## config.mk

```make
export PLATFORM = asap7
export DESIGN_NAME = serial_subtracter_ctrl
export DESIGN_NICKNAME = d
export VERILOG_FILES = /design/src/rtl/serial_subtracter_ctrl_pkg.sv /design/src/rtl/serial_subtracter_ctrl_cell.sv /design/src/rtl/serial_subtracter_ctrl.sv
export SDC_FILE = /design/constraint.sdc
export NUM_CORES = 1
export LEC_CHECK = 0
export ABC_AREA = 1
export ABC_CLOCK_PERIOD_IN_PS = 340
export BUFFER_PORTS_ARGS = -buffer_cell BUFx2_ASAP7_75t_R
export CORE_AREA = 2 2 9.5 10.5
export CORNER = BC
export DETAILED_ROUTE_END_ITERATION = 8
export DIE_AREA = 0 0 11.5 12.5
export MAX_ROUTING_LAYER = M5
export PLACE_DENSITY = 0.82
export SYNTH_ARGS = -nofsm -noshare
export SYNTH_HDL_FRONTEND = slang
export SYNTH_SLANG_ARGS = --single-unit
```

## constraint.sdc

```tcl
# times in ps, capacitances in fF
create_clock -name clk -period 340 [get_ports clk]
set_input_delay 17 -clock clk [delete_from_list [all_inputs] [get_ports clk]]
set_output_delay 17 -clock clk [all_outputs]
set_load 3 [all_outputs]
```

## src/rtl/serial_subtracter_ctrl_pkg.sv

```systemverilog
// Shared types and constants for the bit-serial subtraction controller.
package serial_subtracter_ctrl_pkg;

    localparam int SUB_WIDTH_DEFAULT = 8;

    typedef enum logic [1:0] {
        IDLE = 2'd0,
        RUN  = 2'd1,
        DONE = 2'd2
    } sub_state_e;

endpackage

```

## src/rtl/serial_subtracter_ctrl_cell.sv

```systemverilog
// One-bit full subtracter: d = x - y - br, with the borrow-out on br_next.
module full_subtracter_cell (
    input  logic x,
    input  logic y,
    input  logic br,
    output logic d,
    output logic br_next
);

    assign d       = x ^ y ^ br;
    assign br_next = (~x & y) | (~(x ^ y) & br);

endmodule

```

## src/rtl/serial_subtracter_ctrl.sv

```systemverilog
// Bit-serial a - b - bin controller driving one full-subtracter cell LSB first.
// Optional signed-overflow flag is built when SERIAL_SUB_OVF_EN is defined.
module serial_subtracter_ctrl
    import serial_subtracter_ctrl_pkg::*;
#(
    parameter int WIDTH = SUB_WIDTH_DEFAULT
) (
    input  logic             clk,
    input  logic             rst_n,
    input  logic             start,
    input  logic [WIDTH-1:0] a,
    input  logic [WIDTH-1:0] b,
    input  logic             bin,
    output logic             busy,
    output logic             done,
    output logic [WIDTH-1:0] diff,
    output logic             bout,
    output logic             ovf
);

    localparam int CNT_W = $clog2(WIDTH);
    localparam logic [CNT_W-1:0] CNT_LAST = CNT_W'(WIDTH - 1);

    sub_state_e       state_reg, state_next;
    logic [WIDTH-1:0] sa_reg, sb_reg;
    logic [WIDTH-2:0] sr_reg;
    logic             br_reg;
    logic [CNT_W-1:0] cnt_reg;
    logic [WIDTH-1:0] diff_reg;
    logic             bout_reg;

    logic             cell_d, cell_br_next;
    logic [WIDTH-1:0] sr_cat;
    logic             last_bit;

    full_subtracter_cell u_cell (
        .x       (sa_reg[0]),
        .y       (sb_reg[0]),
        .br      (br_reg),
        .d       (cell_d),
        .br_next (cell_br_next)
    );

    // SR keeps only the WIDTH-1 bits already produced; the current bit is
    // appended on top so the final result can be latched on the last edge.
    assign sr_cat   = {cell_d, sr_reg};
    assign last_bit = (state_reg == RUN) && (cnt_reg == CNT_LAST);

    always_ff @(posedge clk or negedge rst_n) begin
        if (!rst_n) begin
            state_reg <= IDLE;
        end else begin
            state_reg <= state_next;
        end
    end

    always_comb begin
        state_next = state_reg;
        busy       = 1'b0;
        done       = 1'b0;
        case (state_reg)
            IDLE: begin
                if (start) begin
                    state_next = RUN;
                end
            end
            RUN: begin
                busy = 1'b1;
                if (cnt_reg == CNT_LAST) begin
                    state_next = DONE;
                end
            end
            DONE: begin
                done       = 1'b1;
                state_next = IDLE;
            end
            default: begin
                state_next = IDLE;
            end
        endcase
    end

    always_ff @(posedge clk or negedge rst_n) begin
        if (!rst_n) begin
            sa_reg   <= '0;
            sb_reg   <= '0;
            sr_reg   <= '0;
            br_reg   <= 1'b0;
            cnt_reg  <= '0;
            diff_reg <= '0;
            bout_reg <= 1'b0;
        end else begin
            case (state_reg)
                IDLE: begin
                    if (start) begin
                        sa_reg  <= a;
                        sb_reg  <= b;
                        br_reg  <= bin;
                        cnt_reg <= '0;
                    end
                end
                RUN: begin
                    sa_reg <= sa_reg >> 1;
                    sb_reg <= sb_reg >> 1;
                    sr_reg <= sr_cat[WIDTH-1:1];
                    br_reg <= cell_br_next;
                    // Hold the counter on the last bit so it never wraps.
                    if (cnt_reg != CNT_LAST) begin
                        cnt_reg <= cnt_reg + 1'b1;
                    end else begin
                        diff_reg <= sr_cat;
                        bout_reg <= cell_br_next;
                    end
                end
                default: begin
                end
            endcase
        end
    end

    assign diff = diff_reg;
    assign bout = bout_reg;

`ifdef SERIAL_SUB_OVF_EN
    logic a_msb_reg, b_msb_reg, ovf_reg;

    // The last cell output is the result sign bit.
    always_ff @(posedge clk or negedge rst_n) begin
        if (!rst_n) begin
            a_msb_reg <= 1'b0;
            b_msb_reg <= 1'b0;
            ovf_reg   <= 1'b0;
        end else if ((state_reg == IDLE) && start) begin
            a_msb_reg <= a[WIDTH-1];
            b_msb_reg <= b[WIDTH-1];
        end else if (last_bit) begin
            ovf_reg <= (a_msb_reg != b_msb_reg) && (cell_d != a_msb_reg);
        end
    end

    assign ovf = ovf_reg;
`else
    logic unused_last_bit;
    assign unused_last_bit = last_bit;
    assign ovf = 1'b0;
`endif

endmodule

```

# Word level (Yosys, flattened, before mapping)
# Index checks and enable logic that the tools add are counted.
# Widths: inputs -> output; s select.
# classes
bitwise	8
n_eq_ne	7
addsub	1
n_mux	14
reduce_logical	6
# op_table
operator	count
$pmux 8 s2	2
$mux 8	2
$mux 3	2
$pmux 3 s2	1
$reduce_and 2->1	3
$mux 2	2
$ne 2x1->1 const B	2
$pmux 2 s2	1
$add 3x1->3 const B	1
$eq 3x3->1 const B	1
$mux 1	3
$ne 3x3->1 const B	1
$not 1->1	3
$reduce_and 3->1	1
$and 1x1->1	2
$eq 2x1->1 const B	1
$eq 2x2->1 const B	1
$logic_not 2->1	1
$ne 2x2->1 const B	1
$pmux 1 s2	1
$reduce_bool 2->1	1
$xor 1x1->1	2
$or 1x1->1	1
# word_totals
out_inout_bits	12
in_bits	20
word_cells	44
regBits	38

# Longest topological paths before layout
# Gate-level depths: netlist (run 1).
# logic_depth
depth_word	5
mapped_depth	8

# Hierarchy
# Synthesis (run 1) repeated with hierarchy kept, for this count alone.
# unflattened
hier_cells	223
area_unflattened_um2	31.085
# by_module_without_submodules
module	area_per_inst_um2	cells_each	instances
serial_subtracter_ctrl	30.735	220	1
full_subtracter_cell	0.350	3	1

# Least setup slack after synthesis (run 1)
# OpenSTA, ideal clock, no wires.
# synth_path
kind	register -> register
from	register cnt_reg[0]
to	register bout_reg (netlist: bout)
stages_incl_launch_ff	7
arrival_ps	146.7
setup_slack_ps	178.3
n_path_buf	0
t_required_ps	325.0
synth_period_minus_slack_ps	161.7
setup_time_ps	15.0
cell_sequence	DFFASRHQNx1 NOR2x2 NAND2x1 INVx2 NAND2x2 NAND2x1 NAND2x1
# synth_between
elab_chain_len	3
# synth_lines
element	line	rtl
from (decl)	serial_subtracter_ctrl.sv:28	logic [CNT_W-1:0] cnt_reg;
from (signal assigned)	serial_subtracter_ctrl.sv:109	cnt_reg <= cnt_reg + 1'b1;
$ne 3x3->1	serial_subtracter_ctrl.sv:108	if (cnt_reg != CNT_LAST) begin
$not 1->1 (no source line)	--	
$reduce_and 2->1 (no source line)	--	
to (signal assigned)	serial_subtracter_ctrl.sv:112	bout_reg <= cell_br_next;
to (decl)	serial_subtracter_ctrl.sv:30	logic bout_reg;
# No other way between the ends.
# A chain may end at the register's enable or synchronous reset.

# Worst setup path in the final report (run 1)
# layout_path
from	register state_reg[1]
to	output port busy
# layout_between
elab_chain_len	2
# layout_lines
element	line	rtl
from (decl)	serial_subtracter_ctrl.sv:24	sub_state_e state_reg, state_next;
from (signal assigned)	serial_subtracter_ctrl.sv:53	state_reg <= state_next;
$eq 2x1->1	serial_subtracter_ctrl.sv:61	case (state_reg)
$mux 1	serial_subtracter_ctrl.sv:61	
to (decl)	serial_subtracter_ctrl.sv:14	output logic busy,
# No other way between the ends.

==> impl_metrics.ini, run 1 <==
[pwr]
p_leak_uw = 0.0167
switching_power_uw = 414
power_density_mw_per_mm2 = 24800
seqPwrFrac_pct = 34.3
clockPowerShare_pct = 12.3
combPwrFrac_pct = 53.4
ir_drop_v = 0.00654
power.internal_uw = 493
sw_frac_of_total_pct = 45.6

[routing]
drc_errors = 0
wire_per_inst_microns = 1.33
ant_nets = 0
drtPass1Iterations = 4
drtIter0Drc = 46
via_per_inst = 5.18
finalWirelength_microns = 484
vias = 1887

[logic_synthesis]
ys_ff_latch = 38
ys.warnings.count = 1
avgSynthCellArea_sq_um = 0.135
netlist_instances = 221
synth_area_leaders = DFFASRHQNx1, NAND2x1, AO21x1
yosysTopAreaCellShare_pct = 48.1
synth_largest_area_cell = DFFASRHQNx1
synth_cell_types = 23
ys_seq_area_share_pct = 48.1
syn_area_sq_um = 29.9

[critical_path]
crit_fanout = 18
r2r-start = state_reg[1]
critPathLaunchType = flip-flop
worstSetupPathType = reg -> out
worstPathArrival_ps = 225
startpoint = state_reg[1]
worstPathRequired_ps = 323
r2r_setup_slack_ps = 99
cp-end-kind = primary output

[min_path]
hp-class = in -> reg
worstHoldStart = b[0]

[sta]
fin_crit_sh_pct = 71.3
tns_ps = 0
max_slew_margin_pct = 57.3
fin_skew_ps = 3.74
fin_crit_ps = 242
finalMaxSlewViolations = 0
max_freq_mhz = 4120
tightest_slew_ps = 137
rsz0062_at_grt = false
finalSetupViolations = 0
hold_viol_final = 0

[floorplanning]
pin_count = 32
initial_core_util_pct = 50.0
die_area_sq_um = 144
dieWidth_microns = 11.5
fp-row-count = 30
core_area_sq_um = 59.9
die_y_microns = 12.5

[clock_tree]
clock-sinks = 38
hold_buffers = 12
numCtsBuffers = 5
cts_resized = 0
clkSlewWorstSetupHoldPaths_ps = 26
cts_setup_buffers = 0
cts_root_buf = BUFx2
h-tree-depth = 2
clockBufferDepth = 2
clkLatencyLatePin_ps = 39
cts_tree = built

[place]
post-dp-hpwl_microns = 349
place_congestion = 0.580
place_inst = 339
io_buffers = 30

[final_layout]
multi_input_area_sq_um = 12.7
seq_area_sq_um = 14.4
final_layout_size_suffix_gt1_share_pct = 20.7
instances_no_fill = 364
diodes = 0
nets = 324
nFillCells = 356
syn2layout_area_growth_pct = 22.2

[run]
max-cap-violations = 0

[global_routing]
grt_pass1_wl_microns = 792
grt_max_degree = 39
track_usage_pct = 5.43
first_global_vias = 1790
grt_overflow = 0

[run_status]
status = complete, no violations
[worst paths after layout]
| check | cells after the start | end |
|---|---|---|
| worst max-delay path | 3 | busy |
| worst min-delay path | 4 | sb_reg[0] |
| worst max register to register | 5 | diff[4] |
| worst min register to register | 1 | sr_reg[1] |
| max in group asynchronous | 2 | sa_reg[3] |
| min in group asynchronous | 2 | sb_reg[2] |
[power groups by stage]
| stage | combinational [uW] | clock, uW | sequential (uW) |
|---|---|---|---|
| 4_1_cts | 486 | 113 | 311 |
| 3_3_place_gp | 477 | 0 | 315 |
| 3_5_place_dp | 481 | 0 | 316 |
| 2_1_floorplan | 455 | 0 | 306 |
| 5_1_grt | 512 | 119 | 315 |
| 6_report | 484 | 112 | 311 |
[final cells by class]
class | count | share of cell area (%)
clock buffer | 7 | 2.11
clock inverter | 1 | 0.239
inverter | 35 | 4.47
multi-input combinational | 136 | 34.7
sequential | 38 | 39.4
tap | 60 | 4.78
tie | 39 | 4.67
timing repair buffer | 48 | 9.61
[logic make-up after synthesis]
| kind of cell | share of synthesized area (%) |
|---|---|
| simple gates | 30.1 |
| buf+inv | 9.16 |
| flops | 48.1 |
| compound gates | 11.7 |
| other cells | 0.292 |
| fa+ha+maj | 0.682 |
[worst max-delay path, stage by stage, from the launching register on]
cell and delay, ps:
DFFASRHQNx1 76, INVx4 13, NOR2x1 57, BUFx2 37
[per-layer routing]
metal,up-vias,GRT usage [%],wire (microns)
M6,0,-,0
M5,0,2.55,41
M4,26,1.01,32
M7,-,-,0
M3,79,8.04,225
M1,785,-,-
M2,997,8.83,184
[through the flow]
stage | hold WS [ps] | instance area [sq um] | power (uW) | worst slack (ps) | utilization, %
finish | 1.78 | 36.6 | 906 | 97.5 | 61.0
global route | 0.518 | 36.6 | 946 | 89.9 | 61.0
CTS | 0.00904 | 36.2 | 910 | 97.3 | 60.4
detailed placement | 32.9 | 34.5 | 798 | 103 | 57.5
global placement | 32.5 | 34.5 | 792 | 107 | 57.5
floorplan | 0.0965 | 31.6 | 761 | 178 | -
[cell usage after synthesis]
master       instances
AND3x1               1
AO21x1              21
AO22x1               2
AOI21x1              4
BUFx12f              1
BUFx2                4
BUFx3                3
BUFx6f               2
DFFASRHQNx1         38
FAx1                 1
INVx1               31
INVx2                2
INVx3                1
INVx4                1
NAND2x1             78
NAND2x2              2
NAND3x1              1
NOR2x1               9
NOR2x2               1
OAI21x1              8
OR3x1                8
TIEHIx1              1
TIELOx1              1
[cell usage in the layout (no fill, tap or decap)]
master        n
AND3x1        1
AO21x1       21
AO22x1        2
AOI21x1       4
BUFx12        1
BUFx2        52
BUFx3         1
BUFx8         1
DFFASRHQNx1  38
FAx1          1
INVx1        31
INVx2         2
INVx3         1
INVx4         2
NAND2x1      78
NAND2x2       2
NAND3x1       1
NOR2x1        9
NOR2x2        1
OAI21x1       8
OR3x1         8
TIEHIx1      38
TIELOx1       1
Note: power is estimated with default switching activity, not from simulation.
==> run 2, diff against run 1 <==
--- a/config.mk
+++ b/config.mk
@@ -6,7 +6,7 @@
 export NUM_CORES = 1
 export LEC_CHECK = 0
 export ABC_AREA = 1
-export ABC_CLOCK_PERIOD_IN_PS = 340
+export ABC_CLOCK_PERIOD_IN_PS = 227
 export BUFFER_PORTS_ARGS = -buffer_cell BUFx2_ASAP7_75t_R
 export CORE_AREA = 2 2 9.5 10.5
 export CORNER = BC
==> constraint.sdc (replaced) <==
# times in ps, capacitances in fF
create_clock -name clk -period 227 [get_ports clk]
set_input_delay 11.35 -clock clk [delete_from_list [all_inputs] [get_ports clk]]
set_output_delay 11.35 -clock clk [all_outputs]
set_load 3 [all_outputs]
==> impl_metrics.ini, run 2 (synthesis gave the netlist of run 1 again) <==
[pwr]
clockPowerShare_pct = 12.4
seqPwrFrac_pct = 33.5
power_density_mw_per_mm2 = 36900
p_leak_uw = 0.0172
power_uw = 1370
ir_drop_v = 0.00924
power.internal_uw = 747
sw_frac_of_total_pct = 45.6
combPwrFrac_pct = 54.1
switching_power_uw = 627

[final_layout]
syn2layout_area_growth_pct = 24.5
nFillCells = 334
nets = 332
final_common_cell = NAND2x1
final_layout_size_suffix_gt1_share_pct = 22.8
diodes = 0
instances_no_fill = 372
mostFrequentLayoutCells = NAND2x1, BUFx2, DFFASRHQNx1, TIEHIx1, INVx1

[global_routing]
grt_max_degree = 39
grt_pass1_wl_microns = 819
grt_overflow = 0
track_usage_pct = 5.70
first_global_vias = 1832

[routing]
wire_per_inst_microns = 1.34
vias = 1932
finalWirelength_microns = 499
ant_nets = 0
drtPass1Iterations = 3
via_per_inst = 5.19
drtIter0Drc = 36
drc_errors = 0

[run]
max-cap-violations = 0

[sta]
fin_skew_ps = 3.18
fin_crit_ps = 192
rsz0062_at_grt = false
hold_viol_final = 0
max_slew_margin_pct = 62.2
finalMaxSlewViolations = 0
max_freq_mhz = 5210
fin_crit_sh_pct = 84.5
tightest_slew_ps = 121
tns_ps = 0
finalSetupViolations = 0

[clock_tree]
cts_setup_buffers = 0
clkLatencyLatePin_ps = 39
clkSlewWorstSetupHoldPaths_ps = 27
cts_resized = 0
clockBufferDepth = 2
hold_buffers = 22
numCtsBuffers = 5
cts_root_buf = BUFx2
h-tree-depth = 2
cts_tree = built
clock-sinks = 38

[run_status]
status = complete, no violations

[critical_path]
worstSetupPathType = reg -> reg
crit_path_top_delay_cell = DFFASRHQNx1
cp_top_family = flip-flops
r2r_setup_slack_ps = 35
r2r-start = state_reg[1]
cp-end-kind = flip-flop
path_cells = INVx4 -> AOI21x1 -> INVx3 -> AO21x1 -> NAND2x1
worstPathRequired_ps = 253
crit_fanout = 29
timing.rr.end = sa_reg[3]
slowest_delay_ps = 63
worstPathArrival_ps = 218
critical_path_buf_inv_count = 2
critPathLaunchType = flip-flop
worstRegToRegCells = 5

[min_path]
hp-class = in -> async

[place]
place_congestion = 0.551
io_buffers = 30
place_inst = 342
post-dp-hpwl_microns = 353

[floorplanning]
die_area_sq_um = 144
initial_core_util_pct = 50.0
pin_count = 32
fp-row-count = 30
die_y_microns = 12.5
core_area_sq_um = 59.9
dieWidth_microns = 11.5
[run 2: worst max-delay path by stage]
| stage | slack [ps] | start | cells after the start | end |
|---|---|---|---|---|
| after CTS | 40 | state_reg[1] | 5 | sb_reg[4] |
| after global placement | 49 | state_reg[1] | 5 | sb_reg[4] |
| final | 35 | state_reg[1] | 5 | sa_reg[3] |
| after floorplan | 65 | cnt_reg[0] | 6 | bout |
| after global routing | 30 | state_reg[1] | 5 | sb_reg[4] |
| after detailed placement | 44 | state_reg[1] | 5 | sb_reg[4] |
[run 2: power by group through the flow]
stage                     clock network [uW]  registers [uW]  logic (uW)
after global placement                     0             467         730
after CTS                                171             461         750
after floorplan                            0             458         682
final                                    170             460         744
after detailed placement                   0             469         738
after global routing                     178             466         784
[run 2: per-stage QoR]
step                      area, sq um  util, %  setup slack, ps  hold slack [ps]
final                            37.3     62.2             35.2             1.30
after global routing             37.3     62.2             29.7             4.32
after CTS                        37.3     62.2             39.7             2.12
after detailed placement         34.8     58.1             44.3             27.0
after global placement           34.8     58.1             48.7             27.0
after floorplan                  31.6        -             65.3            -5.55
[run 2: routing by layer]
| metal | routed length, microns | GRT usage (%) |
|---|---|---|
| M2 | 185 | 8.86 |
| M3 | 243 | 8.86 |
| M4 | 32 | 1.15 |
| M5 | 37 | 2.52 |
| M6 | 0 | - |
| M7 | 0 | - |
[run 2: cell type report]
class                   count  area (sq um)  area share (%)
inverters                  35          1.63            4.38
clock buffers               7         0.773            2.07
multi-input cells         136          12.7            34.1
repair buffers             56          4.20            11.3
clock inverters             1        0.0875           0.235
flip-flops and latches     38          14.4            38.7
tie cells                  39          1.71            4.58
well taps                  60          1.75            4.70
==> run 3, diff against run 2 <==
--- a/config.mk
+++ b/config.mk
@@ -6,14 +6,14 @@
 export NUM_CORES = 1
 export LEC_CHECK = 0
 export ABC_AREA = 1
-export ABC_CLOCK_PERIOD_IN_PS = 227
+export ABC_CLOCK_PERIOD_IN_PS = 170
 export BUFFER_PORTS_ARGS = -buffer_cell BUFx2_ASAP7_75t_R
 export CORE_AREA = 2 2 9.5 10.5
 export CORNER = BC
 export DETAILED_ROUTE_END_ITERATION = 8
 export DIE_AREA = 0 0 11.5 12.5
 export MAX_ROUTING_LAYER = M5
-export PLACE_DENSITY = 0.82
+export PLACE_DENSITY = 0.84
 export SYNTH_ARGS = -nofsm -noshare
 export SYNTH_HDL_FRONTEND = slang
 export SYNTH_SLANG_ARGS = --single-unit
==> constraint.sdc (replaced) <==
# times in ps, capacitances in fF
create_clock -name clk -period 170 [get_ports clk]
set_input_delay 8.5 -clock clk [delete_from_list [all_inputs] [get_ports clk]]
set_output_delay 8.5 -clock clk [all_outputs]
set_load 3 [all_outputs]
==> impl_metrics.ini, run 3 (synthesis gave the netlist of run 1 again) <==
[clock_tree]
clkSlewWorstSetupHoldPaths_ps = 27
clockBufferDepth = 2
clock-sinks = 38
numCtsBuffers = 5
cts_root_buf = BUFx2
h-tree-depth = 2
cts_tree = built
clkLatencyLatePin_ps = 39

[sta]
rsz0062_at_grt = true
max_slew_margin_pct = 61.2
fin_crit_sh_pct = 101
hold_viol_final = 0
setup_slack_ps = -1.57
finalSetupViolations = 4
fin_skew_ps = 3.44
max_freq_mhz = 5830
finalMaxSlewViolations = 0
fin_crit_ps = 172
tightest_slew_ps = 124

[run_status]
violations = negative setup slack
status = complete, but fails checks

[final_layout]
final_layout_size_suffix_gt1_share_pct = 26.7
final_area_sq_um = 39.0
diodes = 0
mostFrequentLayoutCells = NAND2x1, BUFx2, DFFASRHQNx1, TIEHIx1, INVx1
fin_util_pct = 65.1
syn2layout_area_growth_pct = 30.3
final_common_cell = NAND2x1
nets = 346

[floorplanning]
die_y_microns = 12.5
pin_count = 32
initial_core_util_pct = 50.0
dieWidth_microns = 11.5
core_area_sq_um = 59.9
die_area_sq_um = 144
fp-row-count = 30

[pwr]
power_uw = 1990
p_leak_uw = 0.0192
power_density_mw_per_mm2 = 51000
ir_drop_v = 0.0115

[routing]
drtIter0Drc = 31
finalWirelength_microns = 559
drtPass1Iterations = 2
ant_nets = 0
wire_per_inst_microns = 1.45
via_per_inst = 5.37
vias = 2073
drc_errors = 0

[place]
post-dp-hpwl_microns = 369
place_area_sq_um = 35.2
io_buffers = 30
place_congestion = 0.550

[run]
max-cap-violations = 0

[critical_path]
slowest_delay_ps = 55
worstPathRequired_ps = 196
crit_fanout = 7
crit_path_top_delay_cell = DFFASRHQNx1
critPathLaunchType = flip-flop
worstSetupPathType = reg -> reg
cp-end-kind = flip-flop
path_cells = BUFx3 -> BUFx6f -> NAND2x2 -> BUFx6f -> NAND2x2 -> AO21x1 -> NAND2x1
worstPathArrival_ps = 198

[global_routing]
first_global_vias = 2014
grt_overflow = 0
grt_max_degree = 39
track_usage_pct = 6.26
grt_pass1_wl_microns = 908

[min_path]
hp-class = in -> reg
==> run 3: cell types whose count changed in the layout (fill, tap and decap cells not counted) <==
cell	before	now
BUFx3	3	10
BUFx6f	1	4
BUFx4f	0	2
NAND2x1	78	76
NAND2x2	2	4
BUFx12f	0	1
BUFx2	57	58
INVx3	1	0
INVx4	2	3
==> run 3: area by class of cell <==
class	instances	area [sq um]
timing repair buffer	70	5.82
sequential	38	14.4
clock buffer	7	0.773
tap	60	1.75
fill	313	20.9
clock inverter	1	0.0875
multi-input combinational	136	12.8
tie	39	1.71
inverter	35	1.65
==> run 3: metal layers <==
| metal | up-vias | wire, microns | global-route usage, % |
|---|---|---|---|
| M1 | 829 | - | - |
| M5 | 0 | 35 | 2.55 |
| M3 | 118 | 289 | 10.0 |
| M6 | 0 | 0 | - |
| M7 | - | 0 | - |
| M4 | 30 | 40 | 1.15 |
| M2 | 1096 | 194 | 9.70 |
==> run 3: timing repair <==
item | 4_1_cts | 5_1_grt
endpoints found under the setup margin | 1 | 19
pin swaps | 0 | 4
setup buffers | 4 | 3
hold buffers | 23 | 1
resized for setup | 2 | 9
hold endpoints to repair | 56 | 2
cloned | 0 | 1
==> run 3: path summary, 6_finish.rpt <==
kind | endpoint | cells after the start | slack [ps] | startpoint
worst max-delay path | sb_reg[4] | 7 | -2 | state_reg[1]
worst min-delay path | sa_reg[6] | 5 | 3 | a[6]
worst max register to register | sb_reg[4] | 7 | -2 | state_reg[1]
worst min register to register | sr_reg[0] | 1 | 39 | sr_reg[1]
max in group asynchronous | sr_reg[0] | 3 | 134 | rst_n
min in group asynchronous | sb_reg[5] | 3 | 11 | rst_n
==> run 3: through the flow <==
step	worst slack, ps	std cells	hold WS [ps]	TNS (ps)
6_report	-1.57	386	2.76	-2.60
5_1_grt	-5.78	386	1.64	-51.4
4_1_cts	3.07	381	1.39	0
3_5_place_dp	9.55	346	24.6	0
3_3_place_gp	11.9	346	24.2	0
2_1_floorplan	8.25	258	-8.40	0
==> run 3: report_power, final <==
group	total (uW)	switching, uW	internal [uW]
clock network	227	117	110
registers	612	83.5	528
logic	1150	688	465
==> run 3: critical path, delay by kind of cell (launching register included) <==
| kind | cells | cell delay (ps) |
|---|---|---|
| AOI/OAI and AO/OA | 1 | 17 |
| buffers and inverters | 3 | 54 |
| DFF | 1 | 55 |
| and+or+nand+nor | 3 | 29 |
